<file path="src/rtl/mac_pipe_ctrl.sv">
// Issue sequencer for the neuron MAC pipeline. It walks the operand addresses, injects
// enable/restart tokens into stage 1, waits for the pipeline to drain, then pulses done.
module mac_pipe_ctrl #(
  parameter int ADDR_W     = 8,
  parameter int PIPE_DEPTH = 3
) (
  input  logic              clk,
  input  logic              rst,
  input  logic              start,
  input  logic [ADDR_W-1:0] num_terms,
  input  logic              stall,
  input  logic              abort,
  output logic              busy,
  output logic [ADDR_W-1:0] mem_addr,
  output logic              pipe_enable,
  output logic              pipe_restart,
  output logic              done,
  output logic              err
);

  typedef enum logic [1:0] {IDLE, ISSUE, DRAIN, DONE} state_t;

  // The drain count starts one below the depth because the cycle that counts down to 0 is
  // itself a drain cycle.
  localparam logic [3:0] DRAIN_INIT = 4'(PIPE_DEPTH - 1);

  state_t            state_q, state_d;
  logic [ADDR_W-1:0] idx_q, idx_d;
  logic [ADDR_W-1:0] n_lat_q, n_lat_d;
  logic [3:0]        drain_cnt_q, drain_cnt_d;
  logic              err_q, err_d;
  logic              last_term;

  assign last_term = (idx_q == n_lat_q - ADDR_W'(1));

  always_ff @(posedge clk) begin
    if (rst) begin
      state_q     <= IDLE;
      idx_q       <= '0;
      n_lat_q     <= '0;
      drain_cnt_q <= '0;
      err_q       <= 1'b0;
    end else begin
      state_q     <= state_d;
      idx_q       <= idx_d;
      n_lat_q     <= n_lat_d;
      drain_cnt_q <= drain_cnt_d;
      err_q       <= err_d;
    end
  end

  always_comb begin
    state_d      = state_q;
    idx_d        = idx_q;
    n_lat_d      = n_lat_q;
    drain_cnt_d  = drain_cnt_q;
    err_d        = 1'b0;
    pipe_enable  = 1'b0;
    pipe_restart = 1'b0;
    case (state_q)
      IDLE: begin
        if (start) begin
          if (num_terms != '0) begin
            n_lat_d = num_terms;
            idx_d   = '0;
            state_d = ISSUE;
          end else begin
            err_d = 1'b1;
          end
        end
      end
      ISSUE: begin
        pipe_enable  = ~stall;
        pipe_restart = ~stall & (idx_q == '0);
        if (abort) begin
          state_d = IDLE;
        end else if (!stall) begin
          if (last_term) begin
            state_d     = DRAIN;
            drain_cnt_d = DRAIN_INIT;
          end else begin
            idx_d = idx_q + ADDR_W'(1);
          end
        end
      end
      DRAIN: begin
        if (abort) begin
          state_d = IDLE;
        end else if (drain_cnt_q == 4'd0) begin
          state_d = DONE;
        end else begin
          drain_cnt_d = drain_cnt_q - 4'd1;
        end
      end
      DONE: state_d = IDLE;
      default: state_d = IDLE;
    endcase
  end

  assign busy     = (state_q != IDLE);
  assign done     = (state_q == DONE);
  assign err      = err_q;
  assign mem_addr = idx_q;

endmodule
</file>
<file path="config.mk">
export PLATFORM = ihp-sg13g2
export DESIGN_NAME = mac_pipe_ctrl
export DESIGN_NICKNAME = d
export VERILOG_FILES = /design/src/rtl/mac_pipe_ctrl.sv
export SDC_FILE = /design/constraint.sdc
export NUM_CORES = 1
export LEC_CHECK = 0
export ABC_AREA = 0
export BUFFER_PORTS_ARGS = -buffer_cell sg13g2_buf_4
export CAP_MARGIN = 20
export CORE_UTILIZATION = 40
export DETAILED_ROUTE_END_ITERATION = 16
export SETUP_SLACK_MARGIN = 0.2
export SLEW_MARGIN = 10
export SYNTH_ARGS = -nofsm -noshare
export SYNTH_HDL_FRONTEND = slang
export SYNTH_SLANG_ARGS = --single-unit
export TNS_END_PERCENT = 50
</file>
<file path="constraint.sdc">
create_clock -name clk -period 1.4 [get_ports clk]
set_input_delay 0.07 -clock clk [delete_from_list [all_inputs] [get_ports clk]]
set_output_delay 0.07 -clock clk [all_outputs]
set_load 0.02 [all_outputs]
</file>
======== Yosys cells after proc, flatten, opt, wreduce, memory -nomap -nowiden ========
Index checks and enable logic that the tools add are counted.
cells by class
  eq/ne operators ......................... 15
  multiply operators ...................... 0
  bitwise gates (word level) .............. 4
  shift operators ......................... 0
  reduce and logical (&&, ||, !) cells .... 12
  add/sub/neg operators ................... 3
  muxes and demuxes ....................... 23
  $lt $le $gt $ge ......................... 0
  div/mod/pow operators ................... 0
operators with widths
  kind                                                                   count
  8-bit two-way mux                                                      5
  4-bit two-way mux                                                      5
  2-bit != test, second input constant                                   8
  8-bit one-hot mux with 2 select lines                                  1
  2-bit two-way mux                                                      7
  6-bit AND reduction                                                    2
  3-bit != test, second input constant                                   3
  8-bit by 1-bit adder with 8-bit output, second input constant          1
  8-bit equality test                                                    1
  8-bit logical NOT                                                      1
  2-bit one-hot mux with 4 select lines                                  1
  4-bit one-hot mux with 2 select lines                                  1
  8-bit nonzero test                                                     1
  8-bit by 1-bit subtractor with 8-bit output, second input constant     1
  2-bit nonzero test                                                     3
  5-bit AND reduction                                                    1
  2-bit equality test, second input constant                             2
  4-bit logical NOT                                                      1
  4-bit by 1-bit subtractor with 4-bit output, second input constant     1
  1-bit two-way mux                                                      3
  1-bit inverter                                                         3
  3-bit AND reduction                                                    1
  3-bit OR reduction                                                     1
  2-bit by 1-bit equality test with 1-bit output, second input constant  1
  2 further kinds                                                        2
storage, ports and cells
  bits of input ports ..................... 13
  memory bits (writable) .................. 0
  bits in read-only memories .............. 0
  logic and storage cells ................. 62
  bits in latches ......................... 0
  memories kept ........................... 0
  bits in registers ....................... 23

======== Longest topological paths before layout ========
Gate-level depths: netlist of run 1.
  word-level depth ........................ 6
  depth in mapped cells ................... 10

======== Worst setup path before layout of run 1 ========
No wires, ideal clock.
  path kind ............................... register to register
  start ................................... reg idx_q[3], in the netlist mem_addr[3]
  end ..................................... reg idx_q[4], in the netlist mem_addr[4]
  setup time .............................. 0.127 ns
  slack ................................... -0.004 ns
  cell stages (with the launch flop) ...... 9
  path buffers ............................ 1
  arrival ................................. 1.277 ns
  cells stage by stage .................... dfrbpq_1 > xor2_1 > mux2_1 > nand3b_1 > a221oi_1 > a21o_1 > buf_8 > o21ai_1 > o21ai_1
on the way
  word-level cells in the longest chain between the ends .. 5
  elaborated cells on any way between the ends .. 8
  those cells by class .................... 1 x add/sub; 2 x eq/ne; 4 x mux; 1 x reduce/logical
RTL lines
  what                                    RTL line  text
  start: declaration                      28        logic [ADDR_W-1:0] idx_q, idx_d;
  start signal: assignment                45        idx_q <= idx_d;
  8-bit by 1-bit adder with 8-bit output  82        idx_d = idx_q + ADDR_W'(1);
  8-bit two-way mux                       78        if (last_term) begin
  8-bit two-way mux                       77        end else if (!stall) begin
  8-bit two-way mux                       75        if (abort) begin
  8-bit one-hot mux with 2 select lines   60        case (state_q)
Parallel ways exist; a longest one is shown, timed or not. The select of a mux whose other input is x is not followed.
A chain may end at the register's enable or synchronous reset.

======== Worst setup path after layout of run 1 ========
  start ................................... reg n_lat_q[3]
  end ..................................... reg state_q[1]
on the way
  word-level cells in the longest chain between the ends .. 4
RTL lines
  what                                         RTL line  text
  start: declaration                           29        logic [ADDR_W-1:0] n_lat_q, n_lat_d;
  start signal: assignment                     46        n_lat_q <= n_lat_d;
  8-bit by 1-bit subtractor with 8-bit output  34        assign last_term = (idx_q == n_lat_q - ADDR_W'(1));
  8-bit equality test                          34
  3-bit != test (no line)                      n/a
  5-bit AND reduction (no line)                n/a
  end signal: assignment                       44        state_q <= state_d;
  end: declaration                             27        state_t state_q, state_d;
Every way passes these cells.

==> impl_results.md, run 1 <==
- Kind of end point of the critical path: register
- Initial Utilization: 0.423
- Final HPWL DP: 4500 microns
- WP data arrival: 1.42 ns
- Outcome: finished clean
- Synthesis-to-layout area growth: 30.8%
- Initial detailed-routing violation count: 110
- Sequential fraction of the synthesis area: 0.405
- Simple-gate share of the synthesized area: 0.309
- CTS buffer count: 5
- CTS tree: done
- CP required: 1.47 ns
- Max-fanout violation count: 0
- First-pass GRT wire length: 9660 microns
- Final setup fails: 0
- # clock sinks: 23
- Main area contributors after synthesis: dfrbpq_1, mux2_1, o21ai_1, a21oi_1, nand2_1
- Gr usage total: 0.0609
- Tap cells: 0
- Largest net degree at the start of global routing: 9
- Worst slew margin: 0.895
- Remaining DRCs: 0
- Share of cells above drive strength 1: 0.228
- Leading area contributor after synthesis: dfrbpq_1
- PD cells: 389 mW/mm^2
- Fmax achieved: 740 MHz
- Vias in the first global route: 1570
- Die area: 0.0140 sq mm
- Compound-Gate Fraction of Synth Area: 0.156
- Setup Skew: 0.00578 ns
- Clock tree buffer depth: 2
- Routed len/inst: 21.4 microns
- Number of max-cap violations: 0
- Die H: 118 microns
- Critical path class: register to register
- Core Footprint: 0.00659 sq mm
- Xor/xnor cell area share of the yosys netlist: 0.0261
- Fin nets: 279
- Worst Tran Pin Value: 0.264 ns
- Clock latency on the worst-skew pair: 0.19 ns
- Diode count: 0
- Peak supply drop: 4550 uV
- Final period utilization: 0.965
- Fillers: 398
- Clock Root Buffer: buf_4
- Yosys reg bits: 23
- CTS H-tree lvls: 2
- I/O pin total: 26
- Post-synth top area share: 0.405
- Cell Rows: 21
- Fin crit period: 1.35 ns
- Clk slew on worst S/H paths: 0.05 ns
- Routed WL: 5730 microns
- Critical path startpoint category: register
- Hold WC Path Type: input pin to register
- Min Hold Slack: 0.0361 ns
- RD Place Congestion: 0.461
- Mux contribution to synthesized area: 0.0586
- Post-route setup slack: 0.0483 ns
- DR pass1 iterations: 4
- Yosys cell types: 34
- Slew Viols, Final: 0
- Crit-path max FO: 5
- Initial antenna violation count: 0
- DRT antenna net count: 0
- Post-synthesis cell area: 0.00279 sq mm
- Grt ovf: 0
- Dpl ws: -0.0775 ns
- Hold-fix buffers at CTS: 0
- Largest family of logic cells by synthesized area: simple AND/OR/NAND/NOR gates
- Syn Inst Count: 188
- LEAKAGE: 199 nW
- Vias per Instance: 5.60
- Ys Warns: 1
- Via count: 1496
- DIE WIDTH: 118 microns
- Port Buffers: 25
- Mapped Avg Cell Area: 14.8 sq um
- RSZ-0062 raised after global routing: yes
- Hold Vio Cnt, Final: 0
## layout make-up
class,instances,area [sq um],share of cell area
repair buffers,55,610,0.167
multi-input cells,149,1580,0.434
flip-flops and latches,23,1140,0.313
inverters,9,50.8,0.0139
tie cells,23,167,0.0458
clock inverters,1,5.44,0.00149
clock buffers,7,87.1,0.0239
## synthesized netlist by cell type
| master | instances |
|---|---|
| and3_1 | 2 |
| nand2b_1 | 4 |
| mux2_1 | 9 |
| inv_2 | 1 |
| nand2_2 | 1 |
| a221oi_1 | 5 |
| a21oi_1 | 15 |
| and2_1 | 12 |
| nand3b_1 | 5 |
| or4_1 | 1 |
| nand4_1 | 2 |
| buf_1 | 3 |
| buf_8 | 1 |
| a21o_1 | 5 |
| nor2_1 | 13 |
| nand3_1 | 7 |
| nor3_1 | 8 |
| tiehi | 1 |
| buf_2 | 1 |
| nor2b_1 | 6 |
| xor2_1 | 2 |
| and2_2 | 1 |
| dfrbpq_1 | 23 |
| buf_4 | 1 |
| nor4_2 | 1 |
| o21ai_1 | 18 |
| and4_1 | 1 |
| nand2_1 | 17 |
| xnor2_1 | 3 |
| nor4_1 | 7 |
| or2_1 | 2 |
| or3_1 | 1 |
| inv_1 | 8 |
| nor3_2 | 1 |
## layout by cell type, fill, tap and decap left out, drive strengths merged, types with 2 or more instances in the layout
master  count
xnor2       3
a221oi      5
nand3       7
a21o        5
nand2      18
and3        2
buf        62
nor3        9
or2         2
tiehi      23
inv        10
dfrbpq     23
nor4        8
o21ai      18
xor2        2
nand4       2
nand3b      5
mux2        9
and2       13
nor2b       6
nor2       13
a21oi      15
nand2b      4
## kinds of logic after synthesis
group,after synthesis
compound gates,43
xor+xnor,5
buf+inv,15
other cells,1
flops,23
simple gates,92
mux,9
## state kept, by name (all words and copies together) (netlist names)
| signal | count |
|---|---|
| state_q | 2 |
| drain_cnt_q | 4 |
| n_lat_q | 8 |
| err | 1 |
| mem_addr | 8 |
## path summary, 6_finish.rpt
kind / start / slack, ns / cells after the start / end
max: n_lat_q[3] / 0.05 / 9 / state_q[1]
min: abort / 0.04 / 2 / state_q[1]
max reg2reg: n_lat_q[3] / 0.05 / 9 / state_q[1]
min reg2reg: drain_cnt_q[3] / 0.31 / 2 / drain_cnt_q[3]
## metal layers
metal | global-route usage | wire (microns) | part of all wire | up-vias
Metal4 | 0 | 78 | 0.014 | 0
Metal1 | - | - | - | 819
Metal3 | 0.0996 | 2600 | 0.45 | 24
Metal5 | 0 | 0 | 0 | -
Metal2 | 0.150 | 3050 | 0.53 | 653
## stage by stage
stage / instances / total power [mW] / util / area, sq um / TNS (ns)
detailed placement: 251 / 1.10 / 0.517 / 3410 / -0.408
global route: 267 / 1.47 / 0.553 / 3640 / -0.621
floorplan: 210 / 1.04 / - / 2960 / 0
global placement: 251 / 1.10 / 0.517 / 3410 / -0.0358
CTS: 262 / 1.41 / 0.537 / 3540 / 0
finish: 267 / 1.42 / 0.553 / 3640 / 0
## worst max-delay path, cell delays in order, from the launching register on
cell	delay, ns
dfrbpq_2	0.21
or4_1	0.23
nor3_2	0.09
o21ai_1	0.07
a221oi_1	0.14
buf_2	0.12
and2_2	0.14
buf_2	0.09
a21oi_2	0.06
nor3_2	0.06
## timing repair
item	CTS	global route
hold endpoints to repair	0	0
setup buffers	3	5
pin swaps	5	8
resized for setup	6	16
endpoints found under the setup margin	23	24
## power by group
group | total, mW | switching [mW] | internal (mW)
combinational | 0.184 | 0.0885 | 0.0956
clock | 0.309 | 0.158 | 0.150
sequential | 0.925 | 0.0151 | 0.910
No activity file was read; power rests on OpenSTA's default activity.
==> run 2: changes to the inputs <==
--- a/config.mk
+++ b/config.mk
@@ -6,7 +6,7 @@
 export NUM_CORES = 1
 export LEC_CHECK = 0
 export ABC_AREA = 0
-export BUFFER_PORTS_ARGS = -buffer_cell sg13g2_buf_4
+export BUFFER_PORTS_ARGS = -buffer_cell sg13g2_buf_2
 export CAP_MARGIN = 20
 export CORE_UTILIZATION = 40
 export DETAILED_ROUTE_END_ITERATION = 16
==> impl_results.md, run 2 (synthesis gave the netlist of run 1 again) <==
- Cell Rows: 21 (unchanged)
- Critical path startpoint category: register
- Clock Power Share: 0.219 (about the same)
- Post-DP Area: 0.00333 sq mm (-2.2%)
- Comb pwr share: 0.134 (+0.004)
- Switching power: 0.266 mW (+1.8%)
- DR pass1 iterations: 4 (unchanged)
- Final setup fails: 0 (unchanged)
- Slew Viols, Final: 0 (unchanged)
- Gr usage total: 0.0593 (-0.00154)
- LEAKAGE: 200 nW (+0.75%)
- Seq. cell area: 0.00114 sq mm (-0.32%)
- Synthesis-to-layout area growth: 29.5%
- Sequential share of power: 0.647 (-0.006)
- Tap cells: 0 (unchanged)
- CP bufs+invs: 1 (-1)
- DIE WIDTH: 118 microns (unchanged)
- Vias per Instance: 5.46 (-2.6%)
- Slowest CP cell: dfrbpq_2
- Fin nets: 291 (+4.3%)
- Crit path largest cell delay: 0.20 ns (-0.03 ns)
- Share of cells above drive strength 1: 0.204 (-0.0242)
- Worst slew margin: 0.903 (+0.00820)
- # clock sinks: 23 (unchanged)
- Routed len/inst: 20.4 microns (-5.0%)
- Clock latency on the worst-skew pair: 0.20 ns (about the same)
- Multi-input combinational cell area: 0.00157 sq mm (-0.80%)
- Post-route cell area: 0.00361 sq mm (-1.0%)
- Internal: 1.15 mW (-0.30%)
- Crit path cell chain: buf_2 > nor4_2 > xnor2_1 > a21oi_1 > o21ai_1 > and2_2 > a21o_1 > a221oi_1
- Fin Setup TNS: 0 ns (unchanged)
- Remaining DRCs: 0 (unchanged)
- Port Buffers: 25 (unchanged)
- Peak supply drop: 3760 uV (-17%)
- Final HPWL DP: 4440 microns (-1.3%)
- Number of max-cap violations: 0 (unchanged)
- Outcome: finished clean
- Kind of end point of the critical path: register
- First-pass GRT wire length: 9220 microns (-4.5%)
- Diode count: 0 (unchanged)
- Largest net degree at the start of global routing: 9 (unchanged)
- Via count: 1523 (+1.8%)
- WP data arrival: 1.45 ns (+0.03 ns)
- Net Sw Frac: 0.188 (+0.00315)
- Fin crit period: 1.38 ns (+0.0306 ns)
- Grt ovf: 0 (unchanged)
- Initial detailed-routing violation count: 110 (unchanged)
- RSZ-0062 raised after global routing: yes
- CTS buffer count: 5 (unchanged)
- I/O pin total: 26 (unchanged)
- Clock Root Buffer: buf_4
- Vias in the first global route: 1541 (-1.8%)
- Clk slew on worst S/H paths: 0.05 ns (about the same)
- Setup Skew: 0.00448 ns (-0.00131 ns)
- CTS tree: done
- Fillers: 395 (-0.75%)
- Crit-path max FO: 5 (unchanged)
- Hold WC Path Type: input pin to register
- RD Place Congestion: 0.461 (about the same)
- Clock tree buffer depth: 2 (unchanged)
- Core Footprint: 0.00659 sq mm (unchanged)
- Final period utilization: 0.987 (+0.0218)
- Die H: 118 microns (unchanged)
- Initial antenna violation count: 0 (unchanged)
- PD cells: 393 mW/mm^2 (+1.1%)
- Routed WL: 5680 microns (-0.75%)
- Fmax achieved: 723 MHz (-2.2%)
- Most common cell after layout, fill and taps aside: buf_1
- Hold Vio Cnt, Final: 0 (unchanged)
- Critical path class: register to register
- CTS H-tree lvls: 2 (unchanged)
- Max-fanout violation count: 0 (unchanged)
- Worst Tran Pin Value: 0.243 ns (-0.0206 ns)
- Die area: 0.0140 sq mm (unchanged)
- Crit path max-delay family: compound AO/OA/AOI/OAI gates
- Most frequent cells in the layout: buf_1, buf_2, tiehi
- CP required: 1.47 ns (about the same)
- DRT antenna net count: 0 (unchanged)
- Initial Utilization: 0.423 (unchanged)
run 2: cell count changes in the layout (fill, tap and decap cells not counted):
| cell | change |
|---|---|
| buf_4 | -27 |
| buf_2 | +26 |
| buf_1 | +10 |
| buf_8 | +2 |
| dfrbpq_1 | +2 |
| dfrbpq_2 | -2 |
| nand2_1 | +2 |
| nand2_2 | -2 |
| a21oi_1 | +1 |
| a21oi_2 | -1 |
| dlygate4sd3_1 | +1 |
run 2: cell type report:
| cell class | instances | area share |
|---|---|---|
| multi-input combinational | 149 | 0.435 |
| sequential | 23 | 0.315 |
| timing repair buffer | 67 | 0.163 |
| tie | 23 | 0.0463 |
| clock buffer | 7 | 0.0241 |
| inverter | 9 | 0.0141 |
| clock inverter | 1 | 0.00151 |
run 2: worst paths after layout:
check             depth (start not counted)        endpoint      startpoint  slack, ns
hold reg to reg                           2  drain_cnt_q[3]  drain_cnt_q[3]       0.31
hold / removal                            2      state_q[1]           abort       0.06
setup / recovery                          8  drain_cnt_q[2]      n_lat_q[1]       0.02
setup reg to reg                          8  drain_cnt_q[2]      n_lat_q[1]       0.02
run 2: power by group through the flow:
stage	clock network, mW	registers [mW]	logic [mW]
5_1_grt	0.349	0.918	0.210
4_1_cts	0.320	0.917	0.178
6_report	0.311	0.918	0.190
3_3_place_gp	0	0.928	0.167
3_5_place_dp	0	0.928	0.168
2_1_floorplan	0	0.932	0.112
run 2: what timing repair did:
item | CTS | global route
hold buffers | 0 | 1
pin swaps | 12 | 7
setup endpoints to repair | 14 | 22
hold endpoints to repair | 0 | 1
setup buffers | 7 | 5
gates resized for setup | 5 | 11
run 2: per-layer routing:
| metal | GRT usage | wire, microns |
|---|---|---|
| Metal2 | 0.153 | 3020 |
| Metal3 | 0.0919 | 2550 |
| Metal4 | 0 | 113 |
| Metal5 | 0 | 0 |
run 2: through the flow:
step                      instances   util  power (mW)  hold slack, ns  setup slack (ns)
after floorplan                 210      -        1.04           0.129            0.0711
after global placement          258  0.506        1.09           0.234           -0.0145
after detailed placement        258  0.506        1.10           0.230           -0.0207
after CTS                       273  0.531        1.41          0.0120            0.0300
after global routing            279  0.547        1.48          0.0436           -0.0890
final                           279  0.547        1.42          0.0627            0.0178
==> run 3: changes to the inputs <==
--- a/config.mk
+++ b/config.mk
@@ -8,8 +8,9 @@
 export ABC_AREA = 0
 export BUFFER_PORTS_ARGS = -buffer_cell sg13g2_buf_2
 export CAP_MARGIN = 20
-export CORE_UTILIZATION = 40
+export CORE_UTILIZATION = 52
 export DETAILED_ROUTE_END_ITERATION = 16
+export PLACE_DENSITY = 0.78
 export SETUP_SLACK_MARGIN = 0.2
 export SLEW_MARGIN = 10
 export SYNTH_ARGS = -nofsm -noshare
==> impl_results.md, run 3 (synthesis gave the netlist of run 1 again) <==
- Post-route setup slack: -0.00137 ns (-0.0191 ns)
- Core Footprint: 0.00493 sq mm (-25%)
- DRT antenna net count: 0 (unchanged)
- WP data arrival: 1.46 ns (about the same)
- Slew Viols, Final: 0 (unchanged)
- Slowest CP cell: dfrbpq_2
- Clock Power Share: 0.206 (-0.013)
- I/O pin total: 26 (unchanged)
- Fmax achieved: 714 MHz (-1.4%)
- Failing checks: negative setup slack
- Post-layout util: 0.721 (+0.174)
- Routed len/inst: 22.3 microns (+9.3%)
- Final Power: 1.41 mW (-0.67%)
- CTS buffer count: 5 (unchanged)
- Clock Root Buffer: buf_4
- Worst R2R Start: n_lat_q[3]
- First-pass GRT wire length: 9730 microns (+5.5%)
- Final setup fails: 2 (+2)
- Gr usage total: 0.0726 (+0.0133)
- # clock sinks: 23 (unchanged)
- FF-to-FF setup slack: -0.001 ns (-0.02 ns)
- Diode count: 0 (unchanged)
- Peak supply drop: 2660 uV (-29%)
- Vias in the first global route: 1589 (+3.1%)
- Critical path class: register to register
- DR pass1 iterations: 4 (unchanged)
- Fin Setup TNS: -0.00187 ns (-0.00187 ns)
- Vias per Instance: 5.95 (+9.0%)
- Clock latency on the worst-skew pair: 0.20 ns (about the same)
- RD Place Congestion: 0.474 (+2.8%)
- Internal: 1.15 mW (-0.49%)
- Initial Utilization: 0.565 (+0.142)
- Hold path start: abort
- CTS H-tree lvls: 2 (unchanged)
- Grt ovf: 0 (unchanged)
- Comb pwr share: 0.138 (+0.004)
- Worst Reg-to-Reg Cells: 10 (+2)
- Final HPWL DP: 4600 microns (+3.6%)
- Post-DP Area: 0.00328 sq mm (-1.7%)
- Most frequent cells in the layout: buf_2, buf_1, tiehi
- FF-to-FF End: mem_addr[2]
- Most common cell after layout, fill and taps aside: buf_2
- RSZ-0062 raised after global routing: yes
- Max-fanout violation count: 0 (unchanged)
- Remaining DRCs: 0 (unchanged)
- Final period utilization: 1.00 (+0.0137)
- CTS tree: done
- Synthesis-to-layout area growth: 27.6%
- Routed WL: 5990 microns (+5.4%)
- Hold Vio Cnt, Final: 0 (unchanged)
- Hold WC Path Type: input pin to register
- Placed Cells: 252 (-2.3%)
- Tap cells: 0 (unchanged)
- Port Buffers: 25 (unchanged)
- Post-route cell area: 0.00355 sq mm (-1.5%)
- Largest net degree at the start of global routing: 9 (unchanged)
- Crit-path max FO: 6 (+1)
- Fillers: 233 (-41%)
- Fin nets: 282 (-3.1%)
- Die area: 0.0117 sq mm (-17%)
- Share of cells above drive strength 1: 0.223 (+0.0187)
- Worst slew margin: 0.888 (-0.0146)
- CP required: 1.46 ns (about the same)
- Crit path cell chain: buf_8 > nor4_2 > buf_2 > nor3_2 > a21oi_2 > o21ai_1 > buf_1 > a21oi_2 > nand4_1 > o21ai_1
- Initial antenna violation count: 0 (unchanged)
- Initial detailed-routing violation count: 168 (+53%)
- Layout Cells excl Fill: 269 (-3.6%)
- Worst Tran Pin Value: 0.280 ns (+0.0367 ns)
- Clock tree buffer depth: 2 (unchanged)
- Clk slew on worst S/H paths: 0.05 ns (about the same)
- Switching power: 0.263 mW (-1.4%)
- Number of max-cap violations: 0 (unchanged)
- Via count: 1600 (+5.1%)
- Net Sw Frac: 0.186 (-0.00139)
- Cell Rows: 18 (-14%)
- DIE WIDTH: 108 microns (-8.7%)
- Die H: 108 microns (-8.7%)
- Crit path largest cell delay: 0.21 ns (about the same)
- Outcome: finished, violations left
- Kind of end point of the critical path: register
- Fin crit period: 1.40 ns (+0.0191 ns)
- Setup Skew: 0.00653 ns (+0.00205 ns)
- Hold path depth: 2 (unchanged)
- Sequential share of power: 0.656 (+0.009)
- LEAKAGE: 106 nW (-47%)
- Critical path startpoint category: register
- PD cells: 397 mW/mm^2 (+0.80%)
- WHS Endpoint: state_q[1]
## run 3: changes by cell type in the layout (fill, tap and decap cells not counted)
| cell | delta |
|---|---|
| buf_1 | -9 |
| buf_2 | -1 |
| buf_8 | +1 |
| dlygate4sd3_1 | -1 |
| nand2_1 | -2 |
| nand2_2 | +2 |
| nor3_1 | -1 |
| nor3_2 | +1 |
## run 3: area by class of cell
| type | instances | area [sq um] | share of cell area |
|---|---|---|---|
| sequential | 23 | 1140 | 0.320 |
| clock buffer | 6 | 79.8 | 0.0225 |
| inverter | 9 | 50.8 | 0.0143 |
| clock inverter | 1 | 5.44 | 0.00153 |
| multi-input combinational | 149 | 1580 | 0.446 |
| tie | 23 | 167 | 0.0470 |
| timing repair buffer | 58 | 530 | 0.149 |
## run 3: power groups by stage
stage	combinational (mW)	sequential [mW]	clock [mW]
after global routing	0.212	0.925	0.329
after floorplan	0.112	0.932	0
after global placement	0.152	0.932	0
final	0.194	0.924	0.291
after CTS	0.181	0.923	0.302
after detailed placement	0.158	0.933	0
## run 3: through the flow
step / setup slack [ns] / hold WS (ns)
after detailed placement: -0.0276 / 0.269
after CTS: 0.0397 / 0.0565
after global placement: 0.0442 / 0.259
final: -0.00137 / 0.0610
after floorplan: 0.0711 / 0.129
after global routing: -0.100 / 0.0646
## run 3: what timing repair did
item	CTS	global route
pin swaps	15	14
hold buffers	0	0
setup endpoints to repair	14	23
resized for setup	17	8
setup buffers	9	1
## run 3: how the worst max path moves through the flow
stage / end / slack [ns] / start / cells after the start
2_1_floorplan: mem_addr[4] / 0.07 / n_lat_q[0] / 8
3_5_place_dp: drain_cnt_q[2] / -0.03 / n_lat_q[1] / 8
6_report: mem_addr[2] / -0.001 / n_lat_q[3] / 10
5_1_grt: drain_cnt_q[2] / -0.10 / n_lat_q[3] / 9
4_1_cts: drain_cnt_q[2] / 0.04 / n_lat_q[3] / 9
3_3_place_gp: mem_addr[6] / 0.04 / n_lat_q[2] / 8
## run 3: routing by layer
layer   up-vias  GRT usage  routed length, microns
Metal5        -          0                       8
Metal4        3    0.00362                     344
Metal3       64      0.100                    2330
Metal2      712      0.200                    3300
Metal1      821          -                       -
## run 3: worst max-delay path, delay by kind of cell (launching register included)
family,cells,cell delay (ns)
DFF,1,0.21
buffers and inverters,3,0.33
AOI/OAI and AO/OA,4,0.37
and+or+nand+nor,3,0.35
